File: src/rtl/bus_arbiter.sv
// Hands the cartridge bus between the CoCo CPU and the Arduino: halt the CoCo,
// wait for idle E cycles, insert guard time, grant, then release in reverse order.
module bus_arbiter #(
    parameter int SYNC_STAGES  = 2,
    parameter int HALT_ECYCLES = 3,
    parameter int GUARD_CYCLES = 4,
    parameter int CW           = 12,
    parameter int TIMEOUT      = 4000
) (
    input  logic       clk,
    input  logic       rst,
    input  logic       c_power,
    input  logic       a_power,
    input  logic       eclk,
    input  logic       cts,
    input  logic       scs,
    input  logic       ard_req,
    output logic       busreq,
    output logic       halt_n,
    output logic       ard_gnt,
    output logic       timeout,
    output logic [2:0] state
);

    typedef enum logic [2:0] {
        IDLE      = 3'd0,
        HALTING   = 3'd1,
        GUARD_IN  = 3'd2,
        GRANT     = 3'd3,
        GUARD_OUT = 3'd4,
        UNHALT    = 3'd5
    } state_t;

    localparam int NS = 4;
    localparam int HW = $clog2(HALT_ECYCLES + 1);
    localparam int GW = $clog2(GUARD_CYCLES + 1);
    // Synchronizer reset values: eclk low, selects inactive (high), no request.
    localparam logic [NS-1:0] SYNC_INIT = 4'b0110;

    logic [NS-1:0] async_in;
    logic [NS-1:0] synced;
    logic          e_s, cts_s, scs_s, req_s, efall;

    assign async_in = {ard_req, scs, cts, eclk};

    genvar gi;
    generate
        for (gi = 0; gi < NS; gi++) begin : g_sync
            logic [SYNC_STAGES-1:0] sync_reg;
            always_ff @(posedge clk or posedge rst) begin
                if (rst) begin
                    sync_reg <= {SYNC_STAGES{SYNC_INIT[gi]}};
                end else begin
                    sync_reg <= {sync_reg[SYNC_STAGES-2:0], async_in[gi]};
                end
            end
            assign synced[gi] = sync_reg[SYNC_STAGES-1];
        end
    endgenerate

    assign e_s   = synced[0];
    assign cts_s = synced[1];
    assign scs_s = synced[2];
    assign req_s = synced[3];

    state_t        state_reg;
    logic          busreq_reg, halt_n_reg, ard_gnt_reg, timeout_reg;
    logic          lockout_reg, e_prev_reg;
    logic [GW-1:0] guard_cnt_reg;
    logic [HW-1:0] halt_cnt_reg;
    logic [CW-1:0] wd_reg;

    assign efall = e_prev_reg & ~e_s;

    always_ff @(posedge clk or posedge rst) begin
        if (rst) begin
            state_reg     <= IDLE;
            busreq_reg    <= 1'b0;
            halt_n_reg    <= 1'b1;
            ard_gnt_reg   <= 1'b0;
            timeout_reg   <= 1'b0;
            lockout_reg   <= 1'b0;
            e_prev_reg    <= 1'b0;
            guard_cnt_reg <= '0;
            halt_cnt_reg  <= '0;
            wd_reg        <= '0;
        end else begin
            timeout_reg <= 1'b0;
            e_prev_reg  <= e_s;
            if (!req_s) begin
                lockout_reg <= 1'b0;
            end
            case (state_reg)
                IDLE: begin
                    guard_cnt_reg <= '0;
                    halt_cnt_reg  <= '0;
                    wd_reg        <= '0;
                    if (req_s && !lockout_reg && a_power) begin
                        if (c_power) begin
                            state_reg  <= HALTING;
                            halt_n_reg <= 1'b0;
                        end else begin
                            state_reg  <= GUARD_IN;
                            busreq_reg <= 1'b1;
                        end
                    end
                end
                HALTING: begin
                    if (!a_power || !req_s) begin
                        state_reg     <= UNHALT;
                        guard_cnt_reg <= '0;
                    end else if (efall) begin
                        // Only E cycles with no cartridge select active count as idle.
                        if (cts_s && scs_s) begin
                            if (halt_cnt_reg == HW'(HALT_ECYCLES - 1)) begin
                                state_reg     <= GUARD_IN;
                                busreq_reg    <= 1'b1;
                                guard_cnt_reg <= '0;
                            end else begin
                                halt_cnt_reg <= halt_cnt_reg + HW'(1);
                            end
                        end else begin
                            halt_cnt_reg <= '0;
                        end
                    end
                end
                GUARD_IN: begin
                    if (!a_power) begin
                        state_reg     <= UNHALT;
                        busreq_reg    <= 1'b0;
                        guard_cnt_reg <= '0;
                    end else if (guard_cnt_reg == GW'(GUARD_CYCLES - 1)) begin
                        state_reg   <= GRANT;
                        ard_gnt_reg <= 1'b1;
                        wd_reg      <= '0;
                    end else begin
                        guard_cnt_reg <= guard_cnt_reg + GW'(1);
                    end
                end
                GRANT: begin
                    if (!a_power) begin
                        state_reg     <= UNHALT;
                        busreq_reg    <= 1'b0;
                        ard_gnt_reg   <= 1'b0;
                        guard_cnt_reg <= '0;
                    end else if (wd_reg == CW'(TIMEOUT - 1)) begin
                        // Watchdog wins over a simultaneous request drop.
                        state_reg     <= GUARD_OUT;
                        ard_gnt_reg   <= 1'b0;
                        timeout_reg   <= 1'b1;
                        lockout_reg   <= 1'b1;
                        guard_cnt_reg <= '0;
                    end else if (!req_s) begin
                        state_reg     <= GUARD_OUT;
                        ard_gnt_reg   <= 1'b0;
                        guard_cnt_reg <= '0;
                    end else begin
                        wd_reg <= wd_reg + CW'(1);
                    end
                end
                GUARD_OUT: begin
                    if (!a_power) begin
                        state_reg     <= UNHALT;
                        busreq_reg    <= 1'b0;
                        guard_cnt_reg <= '0;
                    end else if (guard_cnt_reg == GW'(GUARD_CYCLES - 1)) begin
                        busreq_reg    <= 1'b0;
                        guard_cnt_reg <= '0;
                        // With the CoCo unpowered there is nothing to unhalt.
                        if (c_power) begin
                            state_reg <= UNHALT;
                        end else begin
                            state_reg  <= IDLE;
                            halt_n_reg <= 1'b1;
                        end
                    end else begin
                        guard_cnt_reg <= guard_cnt_reg + GW'(1);
                    end
                end
                UNHALT: begin
                    busreq_reg <= 1'b0;
                    if (guard_cnt_reg == GW'(GUARD_CYCLES - 1)) begin
                        state_reg  <= IDLE;
                        halt_n_reg <= 1'b1;
                    end else begin
                        guard_cnt_reg <= guard_cnt_reg + GW'(1);
                    end
                end
                default: begin
                    state_reg <= IDLE;
                end
            endcase
        end
    end

    assign busreq  = busreq_reg;
    assign halt_n  = halt_n_reg;
    assign ard_gnt = ard_gnt_reg;
    assign timeout = timeout_reg;
    assign state   = state_reg;

endmodule

File: config.mk
export PLATFORM = ihp-sg13g2
export DESIGN_NAME = bus_arbiter
export DESIGN_NICKNAME = d
export VERILOG_FILES = /design/src/rtl/bus_arbiter.sv
export SDC_FILE = /design/constraint.sdc
export NUM_CORES = 1
export LEC_CHECK = 0
export BUFFER_PORTS_ARGS = -buffer_cell sg13g2_buf_2
export CAP_MARGIN = 10
export CELL_PAD_IN_SITES_DETAIL_PLACEMENT = 1
export CELL_PAD_IN_SITES_GLOBAL_PLACEMENT = 1
export CORE_MARGIN = 20
export CORE_UTILIZATION = 42
export CTS_CLUSTER_DIAMETER = 150
export DETAILED_ROUTE_END_ITERATION = 8
export GPL_TIMING_DRIVEN = 0
export PLACE_DENSITY = 0.7
export SETUP_SLACK_MARGIN = 0.1
export SYNTH_ARGS = -nofsm -noshare
export SYNTH_HDL_FRONTEND = slang
export SYNTH_SLANG_ARGS = --single-unit
File: constraint.sdc
create_clock -name clk -period 3.3 [get_ports clk]
set_input_delay 0.165 -clock clk [delete_from_list [all_inputs] [get_ports clk]]
set_output_delay 0.165 -clock clk [all_outputs]
set_load 0.01 [all_outputs]
==> metrics.yaml, run 1 <==
final_layout:
  drive_gt1_frac: 0.1069
  layout_common_cells: "dfrbpq_1, o21ai_1, nand2_1"
  largest_register_ffs: 12
  syn_to_final_growth_pct: 11.26
  antenna_cells: 0
  fin_util: 0.5049
  nets: 266
  fillCellCount: 521
  fin_area_sq_um: 3729
  instances_no_fill: 262
  layout_commonest_cell: "dfrbpq_1"
critical_path:
  path_delay_family: "buffers and inverters"
  path_cells: "buf_1 -> buf_1 -> nand2b_1 -> nor2_1 -> buf_2 -> buf_1 -> and4_1 -> a21o_1"
  startpoint_type: "flip-flop"
  crit_type: "reg -> reg"
  cpPeakStageDelay_ns: 0.21
  worstReg2RegEnd: "lockout_reg$_DFF_PP0_"
  crit_top_cell: "buf_1"
  path_buf_inv: 4
  crit_path_end_kind: "flip-flop"
  reg2reg_depth: 8
  r2r-start: "state[1]$_DFFE_PP0P_"
  critPathRequiredTime_ns: 3.41
  cp_data_arrival_time_ns: 1.46
  r2r_slack_ns: 1.94
  crit_fanout: 8
  cp_slowest_cell: "and4_1"
sta:
  tns_ns: 0
  final-hold-violation-count: 0
  skew_ns: 0.007368
  period_share: 0.4108
  drv_fanout: 0
  grt_setup_unrepaired: "false"
  drv_slew: 0
  slew-limit-headroom: 0.8674
  layout_setup_ws_ns: 1.944
  period_needed_ns: 1.356
  timing.fmax_mhz: 737.7
  setup_viol: 0
  hold_ws_ns: 0.03012
  tightest_slew_ns: 0.3326
cts:
  clk_latency_ns: 0.23
  cts_tree: "done"
  cts_resized: 0
  ctsHoldBuffers: 0
  htreeDepth: 3
  clockRootBuffer: "buf_4"
  clkTransAtPathRegs_ns: 0.04
  numClockSinks: 34
  postCtsSetupRepairBufs: 0
  clockBufferDepth: 2
  cts_buffers: 9
min_path:
  min_to: "g_sync[0].sync_reg[0]$_DFF_PP0_"
  hold_depth: 1
  min-delay-start: "eclk"
  hold_class: "in -> reg"
synthesis:
  syn_avg_cell_area_sq_um: 15.16
  yosys-top-cells-area: "dfrbpq_1, o21ai_1, nand2_1, nor2_1, a21oi_1"
  synth_cell_types: 28
  ys_warn_count: 1
  seq_area_frac_synth: 0.4971
  netlist.top_cell.by_area: "dfrbpq_1"
  netlist_area_sq_um: 3351
  ys_ff_latch: 34
  syn_nets: 229
  synth_top_area_share: 0.4971
  syn_inst: 221
placed_design:
  portBuffers: 14
  placed_cells: 247
  dp.final_hpwl_mm: 4.871
  dp_slack_ns: 1.828
  gp_congestion: 0.4785
  dpl_cell_area_sq_um: 3565
die:
  core_area_sq_um: 7385
  die-area_sq_um: 16730
  dieWidth_um: 129.3
  io_pins: 15
  num_rows: 22
  tap_cells: 0
  start_util: 0.4538
  dieHeight_um: 129.3
detailed_routing:
  dr_total_vias: 1678
  vias_per_cell: 6.405
  postRouteAntennaNets: 0
  firstDrtPassIters: 6
  drcViolationCount: 0
  wirelength_mm: 6.293
  dr.first_iter.drc_count: 105
  wl_per_cell_um: 24.02
power_and_ir_drop:
  power_density_nw_per_um2: 334.9
  finalPower_mw: 1.249
  ir_drop_uv: 2592
  power.leakage_nw: 216.2
grt:
  grt_pass1_vias: 1757
  grt_pass1_wl_mm: 10.50
  grt_antenna_before_repair: 0
  grt_use_total: 0.05658
  grt_remaining_overflow: 0
  grt_max_degree: 9
outcome:
  status: "complete, no violations"
flow_run:
  cap_violations: 0
cell usage after synthesis, drive strengths merged:
cell and n:
dfrbpq 34, o21ai 27, nand2 24, nor2 19
a21oi 16, inv 16, nor3 11, nor2b 9
a22oi 8, and2 8, buf 7, nand2b 7
nand3 7, a21o 4, or2 4, and4 3
mux2 3, nand3b 3, nand4 3, a221oi 2
or3 2, or4 2, and3 1, nor4 1
report_power, final:
part | internal (mW) | total, mW | switching [mW]
Combinational | 0.144 | 0.371 | 0.227
Clock | 0.105 | 0.206 | 0.100
Sequential | 0.637 | 0.672 | 0.0351
layout make-up:
type | count | area, sq um | share of cell area
Sequential cell | 34 | 1666 | 0.4467
Multi-Input combinational cell | 164 | 1544 | 0.4141
Timing Repair Buffer | 26 | 214.1 | 0.05742
Clock buffer | 9 | 130.6 | 0.03504
Inverter | 16 | 87.09 | 0.02336
Buffer | 7 | 54.43 | 0.01460
Clock inverter | 6 | 32.66 | 0.008759
how the worst max path moves through the flow:
stage | end | cells after the start | slack, ns | startpoint
global placement | wd_reg[10]$_DFFE_PP0P_ | 6 | 1.98 | a_power
floorplan | wd_reg[10]$_DFFE_PP0P_ | 5 | 2.20 | g_sync[3].sync_reg[1]$_DFF_PP0_
global route | lockout_reg$_DFF_PP0_ | 8 | 1.83 | state[1]$_DFFE_PP0P_
finish | lockout_reg$_DFF_PP0_ | 8 | 1.94 | state[1]$_DFFE_PP0P_
detailed placement | wd_reg[10]$_DFFE_PP0P_ | 7 | 1.83 | a_power
CTS | lockout_reg$_DFF_PP0_ | 8 | 1.92 | state[1]$_DFFE_PP0P_
worst register-to-register path: stages, from the launching register on:
cell and delay, ns:
dfrbpq_1 0.18, buf_1 0.07, buf_1 0.16, nand2b_1 0.13
nor2_1 0.12, buf_2 0.12, buf_1 0.17, and4_1 0.21
a21o_1 0.08
cells by family after synthesis:
| group | after synthesis | share of synthesized area |
|---|---|---|
| buffers and inverters | 23 | 0.04223 |
| DFF | 34 | 0.4971 |
| muxes | 3 | 0.01624 |
| and+or+nand+nor | 104 | 0.2767 |
| AOI/OAI and AO/OA | 57 | 0.1678 |
routing by layer:
layer / vias up / track usage / wire length, um
Metal5: - / 0 / 19
Metal4: 3 / 0.002852 / 186
Metal3: 30 / 0.08914 / 2732
Metal2: 770 / 0.1406 / 3355
Metal1: 875 / - / -
(Power assumes the default switching activity.)
==> inputs of run 2 (changes only) <==
- ABC_AREA: unset -> 1
- PLACE_DENSITY: 0.7 -> 0.74
- clock period: 3.3 -> 1.2 ns (I/O delays scaled with it)
==> metrics.yaml, run 2 <==
power_and_ir_drop:
  power_density_nw_per_um2: 1009
  ir_drop_uv: 9440
  power.leakage_nw: 162.6
critical_path:
  crit_fanout: 8
  crit_path_end_kind: "flip-flop"
  critPathRequiredTime_ns: 1.30
  cpPeakStageDelay_ns: 0.21
  startpoint_type: "flip-flop"
  r2r_slack_ns: -0.07
  r2r-start: "wd_reg[0]$_DFFE_PP0P_"
  path_cells: "nand2_2 -> nor3_2 -> buf_2 -> nand2_2 -> nand2_2 -> a21oi_2 -> buf_8 -> buf_16 -> buf_16 -> buf_16 -> o21ai_1"
  worstReg2RegEnd: "wd_reg[6]$_DFFE_PP0P_"
  crit_type: "reg -> reg"
  cp_slowest_cell: "dfrbpq_2"
  cp_data_arrival_time_ns: 1.37
  reg2reg_depth: 11
detailed_routing:
  drcViolationCount: 0
  wl_per_cell_um: 25.73
  firstDrtPassIters: 4
  dr_total_vias: 1785
  wl_metal4_um: 519
  postRouteAntennaNets: 0
  wl_metal3_mm: 3.049
  wirelength_metal2_mm: 4.464
  wirelength_mm: 8.055
  vias_per_cell: 5.703
  dr.first_iter.drc_count: 90
die:
  core_area_sq_um: 7145
  io_pins: 15
  tap_cells: 0
  dieWidth_um: 126.2
  start_util: 0.4365
  num_rows: 22
  dieHeight_um: 126.2
  die-area_sq_um: 15920
final_layout:
  largest_register_ffs: 12
  layout_common_cells: "buf_1, inv_1, dfrbpq_1"
  layout_commonest_cell: "buf_1"
  nets: 317
  syn_to_final_growth_pct: 41.71
  instances_no_fill: 313
  fillCellCount: 495
  antenna_cells: 0
  drive_gt1_frac: 0.3450
synthesis:
  yosysMostFrequentCell: "nand2_1"
  netlist_top_cells_count: "nand2_1, dfrbpq_1, inv_1"
  synth_cell_types: 26
  netlist.top_cell.by_area: "dfrbpq_1"
  netlist_area_sq_um: 3119
  syn_nets: 217
  syn_avg_cell_area_sq_um: 14.92
  synth_top_area_share: 0.5341
  ys_ff_latch: 34
  seq_area_frac_synth: 0.5341
  ys_warn_count: 1
  yosys-top-cells-area: "dfrbpq_1, nand2_1, nor2_1, a21oi_1, inv_1"
  syn_inst: 209
  ys_dominant_reg_cell: "dfrbpq_1"
grt:
  grt_antenna_before_repair: 0
  use_metal2: 0.1959
  global_route.peak_usage_layer: "Metal2"
  grt_max_degree: 9
  grt_remaining_overflow: 0
  grt_pass1_vias: 1887
  grt_use_total: 0.07217
  grt_pass1_wl_mm: 12.20
  metal3_usage: 0.09991
  metal4_usage: 0.006611
cts:
  clkTransAtPathRegs_ns: 0.05
  cts_buffers: 9
  clk_latency_ns: 0.23
  numClockSinks: 34
  clockRootBuffer: "buf_4"
  cts_tree: "done"
  clockBufferDepth: 2
  htreeDepth: 3
sta:
  drv_slew: 0
  timing.fmax_mhz: 785.8
  slew-limit-headroom: 0.8978
  grt_setup_unrepaired: "true"
  hold_ws_ns: 0.1255
  final-hold-violation-count: 0
  period_share: 1.061
  setup_viol: 18
  skew_ns: 0.009628
  period_needed_ns: 1.273
  layout_setup_ws_ns: -0.07266
  drv_fanout: 0
  tightest_slew_ns: 0.2561
outcome:
  status: "complete, but fails checks"
  violations: "setup timing"
flow_run:
  cap_violations: 0
placed_design:
  gp_congestion: 0.4976
  portBuffers: 14
  placed_cells: 233
  dp.final_hpwl_mm: 4.154
min_path:
  min_to: "busreq$_DFFE_PP0P_"
  min-delay-start: "a_power"
  hold_class: "in -> reg"
  hold_depth: 4
## run 2: cell count changes after synthesis, sizes merged, moves of 4 or more
cell	before	now
nand2	24	45
inv	16	33
o21ai	27	17
and2	8	0
nor2	19	25
nor3	11	5
a22oi	8	3
nand2b	7	2
nor2b	9	4
buf	7	3
or2	4	0
## run 2: kinds of logic after synthesis
group / synth area share
simple gates: 0.2507
compound gates: 0.1320
flops: 0.5341
buf+inv: 0.07388
xor+xnor: 0.009308
## run 2: critical path, delay by kind of cell (launching register included)
family	cells	cell delay, ns
buffers and inverters	5	0.44
AND/OR/NAND/NOR	4	0.33
flip-flops	1	0.21
AO/OA/AOI/OAI	2	0.16
## run 2: worst max path at each step
stage                     startpoint                     to  slack (ns)  cells after the start
6_report       wd_reg[0]$_DFFE_PP0P_  wd_reg[6]$_DFFE_PP0P_       -0.07                     11
5_1_grt         state[0]$_DFFE_PP0P_  wd_reg[9]$_DFFE_PP0P_       -0.16                     11
4_1_cts         state[0]$_DFFE_PP0P_  wd_reg[3]$_DFFE_PP0P_        0.01                     11
3_5_place_dp    state[0]$_DFFE_PP0P_  wd_reg[3]$_DFFE_PP0P_       -0.56                     12
3_3_place_gp    state[2]$_DFFE_PP0P_   state[0]$_DFFE_PP0P_       -0.14                      9
2_1_floorplan   state[2]$_DFFE_PP0P_  wd_reg[3]$_DFFE_PP0P_        0.09                     10
## run 2: cell type report
| class | instances | area (sq um) | area share |
|---|---|---|---|
| flip-flops and latches | 34 | 1680 | 0.3801 |
| multi-input cells | 139 | 1413 | 0.3198 |
| repair buffers | 89 | 887.2 | 0.2007 |
| inverters | 33 | 197.8 | 0.04475 |
| clock buffers | 9 | 130.6 | 0.02956 |
| plain buffers | 3 | 78.02 | 0.01765 |
| clock inverters | 6 | 32.66 | 0.007389 |
## run 2: layer usage
metal,part of all wire,up-vias
Metal2,0.55,821
Metal3,0.38,54
Metal4,0.064,2
Metal5,0.0027,-
Metal1,-,908
## run 2: stage by stage
step	instance area (sq um)	total power, mW	setup TNS, ns	util	setup slack (ns)
after floorplan	3128	2.567	0	-	0.08977
after global placement	3255	2.829	-1.581	0.4556	-0.1427
after detailed placement	3328	2.874	-7.440	0.4657	-0.5622
after CTS	4237	4.129	0	0.5929	0.01277
after global routing	4420	4.700	-2.645	0.6186	-0.1586
final	4420	4.459	-0.7813	0.6186	-0.07266
## run 2: power by group
part           switching, mW  internal [mW]  total, mW
logic                   1.01           1.05       2.06
clock network          0.298          0.290      0.588
registers             0.0595           1.75       1.81
total                   1.37           3.09       4.46
## run 2: repair_timing
action | CTS | global route
setup buffers | 50 | 11
hold buffers | 4 | 0
endpoints found under the hold margin | 4 | 0
gates resized for setup | 61 | 21
pin swaps | 17 | 21
endpoints found under the setup margin | 24 | 23
==> inputs of run 3 (changes only) <==
--- a/config.mk
+++ b/config.mk
@@ -11,4 +11,5 @@
 export CELL_PAD_IN_SITES_DETAIL_PLACEMENT = 1
 export CELL_PAD_IN_SITES_GLOBAL_PLACEMENT = 1
+export CORE_ASPECT_RATIO = 1.25
 export CORE_MARGIN = 20
 export CORE_UTILIZATION = 42
==> constraint.sdc (replaced) <==
create_clock -name clk -period 1.2 [get_ports clk]
set_input_delay 0.06 -clock clk [delete_from_list [all_inputs] [get_ports clk]]
set_output_delay 0.06 -clock clk [all_outputs]
set_load 0.02 [all_outputs]
==> metrics.yaml, run 3 (same netlist as run 2, synthesis figures left out) <==
outcome:
  status: "complete, but fails checks"
  violations: "setup timing"
detailed_routing:
  dr_total_vias: 1765
  firstDrtPassIters: 4
  wl_per_cell_um: 24.66
  wirelength_mm: 7.398
  drcViolationCount: 0
  vias_per_cell: 5.883
  dr.first_iter.drc_count: 68
  postRouteAntennaNets: 0
die:
  die-area_sq_um: 15960
  num_rows: 24
  dieWidth_um: 117.1
  start_util: 0.4477
  core_area_sq_um: 6967
  dieHeight_um: 136.3
  tap_cells: 0
  io_pins: 15
sta:
  period_share: 1.008
  layout_setup_ws_ns: -0.009325
  drv_slew: 0
  skew_ns: 0.01246
  drv_fanout: 0
  period_needed_ns: 1.209
  slew-limit-headroom: 0.8964
  grt_setup_unrepaired: "true"
  setup_viol: 7
  final-hold-violation-count: 0
  timing.fmax_mhz: 826.9
  tightest_slew_ns: 0.2598
cts:
  clkTransAtPathRegs_ns: 0.05
  clockRootBuffer: "buf_4"
  numClockSinks: 34
  clk_latency_ns: 0.23
  clockBufferDepth: 2
  cts_tree: "done"
  htreeDepth: 3
  cts_buffers: 9
placed_design:
  dp.final_hpwl_mm: 4.432
  portBuffers: 14
  dpl_cell_area_sq_um: 3324
  gp_congestion: 0.4867
final_layout:
  nets: 304
  layout_commonest_cell: "buf_1"
  largest_register_ffs: 12
  fin_area_sq_um: 4295
  fillCellCount: 462
  antenna_cells: 0
  syn_to_final_growth_pct: 37.70
  layout_common_cells: "buf_1, inv_1, nand2_1"
  drive_gt1_frac: 0.3367
critical_path:
  crit_fanout: 8
  cp_slowest_cell: "dfrbpq_2"
  cpPeakStageDelay_ns: 0.21
  path_cells: "nand2_2 -> nor3_2 -> buf_2 -> nand2_2 -> nand2_2 -> a21oi_2 -> buf_8 -> buf_16 -> buf_16 -> buf_16 -> nand3_1 -> o21ai_1"
  crit_path_end_kind: "flip-flop"
  crit_type: "reg -> reg"
  critPathRequiredTime_ns: 1.31
  cp_data_arrival_time_ns: 1.32
  startpoint_type: "flip-flop"
flow_run:
  cap_violations: 0
power_and_ir_drop:
  power_density_nw_per_um2: 1010
  ir_drop_uv: 7645
  power.leakage_nw: 162.8
  finalPower_mw: 4.338
min_path:
  hold_class: "in -> reg"
grt:
  grt_remaining_overflow: 0
  grt_max_degree: 9
  grt_use_total: 0.06294
  grt_pass1_wl_mm: 10.82
  grt_pass1_vias: 1661
  grt_antenna_before_repair: 0
-- run 3: cell types whose count changed in the layout (fill, tap and decap cells not counted), sizes merged --
cell / change
buf: -13
-- run 3: worst max-delay path: cells and delay by family, from the launching register on --
family                 cells  cell delay [ns]
AO/OA/AOI/OAI              2             0.12
AND/OR/NAND/NOR            5             0.33
buffers and inverters      5             0.42
flip-flops                 1             0.21
-- run 3: layout make-up --
type                            instances  area, sq um  area share
Buffer                                  3        78.02     0.01817
Clock buffer                            9        130.6     0.03042
Clock inverter                          6        32.66    0.007605
Inverter                               33        203.2     0.04732
Multi-Input combinational cell        139         1390      0.3236
Sequential cell                        34         1686      0.3925
Timing Repair Buffer                   76        774.7      0.1804
-- run 3: power breakdown --
group          switching (mW)  internal (mW)
Combinational           0.977          0.967
Clock                   0.290          0.290
Sequential             0.0588           1.75
-- run 3: worst paths after layout --
check / start / endpoint / slack (ns) / cells after the start
max in group asynchronous: rst / g_sync[3].sync_reg[1]$_DFF_PP0_ / 0.59 / 4
min in group asynchronous: rst / guard_cnt_reg[1]$_DFFE_PP0P_ / 0.29 / 3
hold / removal: a_power / timeout$_DFF_PP0_ / 0.16 / 3
setup reg to reg: wd_reg[0]$_DFFE_PP0P_ / wd_reg[4]$_DFFE_PP0P_ / -0.009 / 12
hold reg to reg: g_sync[2].sync_reg[0]$_DFF_PP1_ / g_sync[2].sync_reg[1]$_DFF_PP1_ / 0.20 / 0
setup / recovery: wd_reg[0]$_DFFE_PP0P_ / wd_reg[4]$_DFFE_PP0P_ / -0.009 / 12
-- run 3: stage by stage --
stage | std cells | TNS (ns) | worst slack, ns | hold WS, ns | util
5_1_grt | 300 | -1.069 | -0.09231 | 0.1696 | 0.6164
3_5_place_dp | 233 | -6.314 | -0.5336 | 0.1517 | 0.4771
6_report | 300 | -0.03051 | -0.009325 | 0.1575 | 0.6164
4_1_cts | 288 | 0 | 0.02722 | 0.1341 | 0.5924
2_1_floorplan | 209 | 0 | 0.1046 | 0.09223 | -
3_3_place_gp | 223 | -0.9746 | -0.1253 | 0.1513 | 0.4667
-- run 3: per-layer routing --
metal   part of all wire  routed length, um  GRT usage
Metal4             0.037                275          0
Metal3              0.35               2587    0.07469
Metal5                 0                  0          0
Metal2              0.61               4535     0.1960
-- run 3: timing repair --
action,in CTS,in global routing
hold buffers,4,0
resized for setup,57,18
endpoints found under the hold margin,4,0
pin swaps,20,22
endpoints found under the setup margin,24,22
setup buffers,36,12
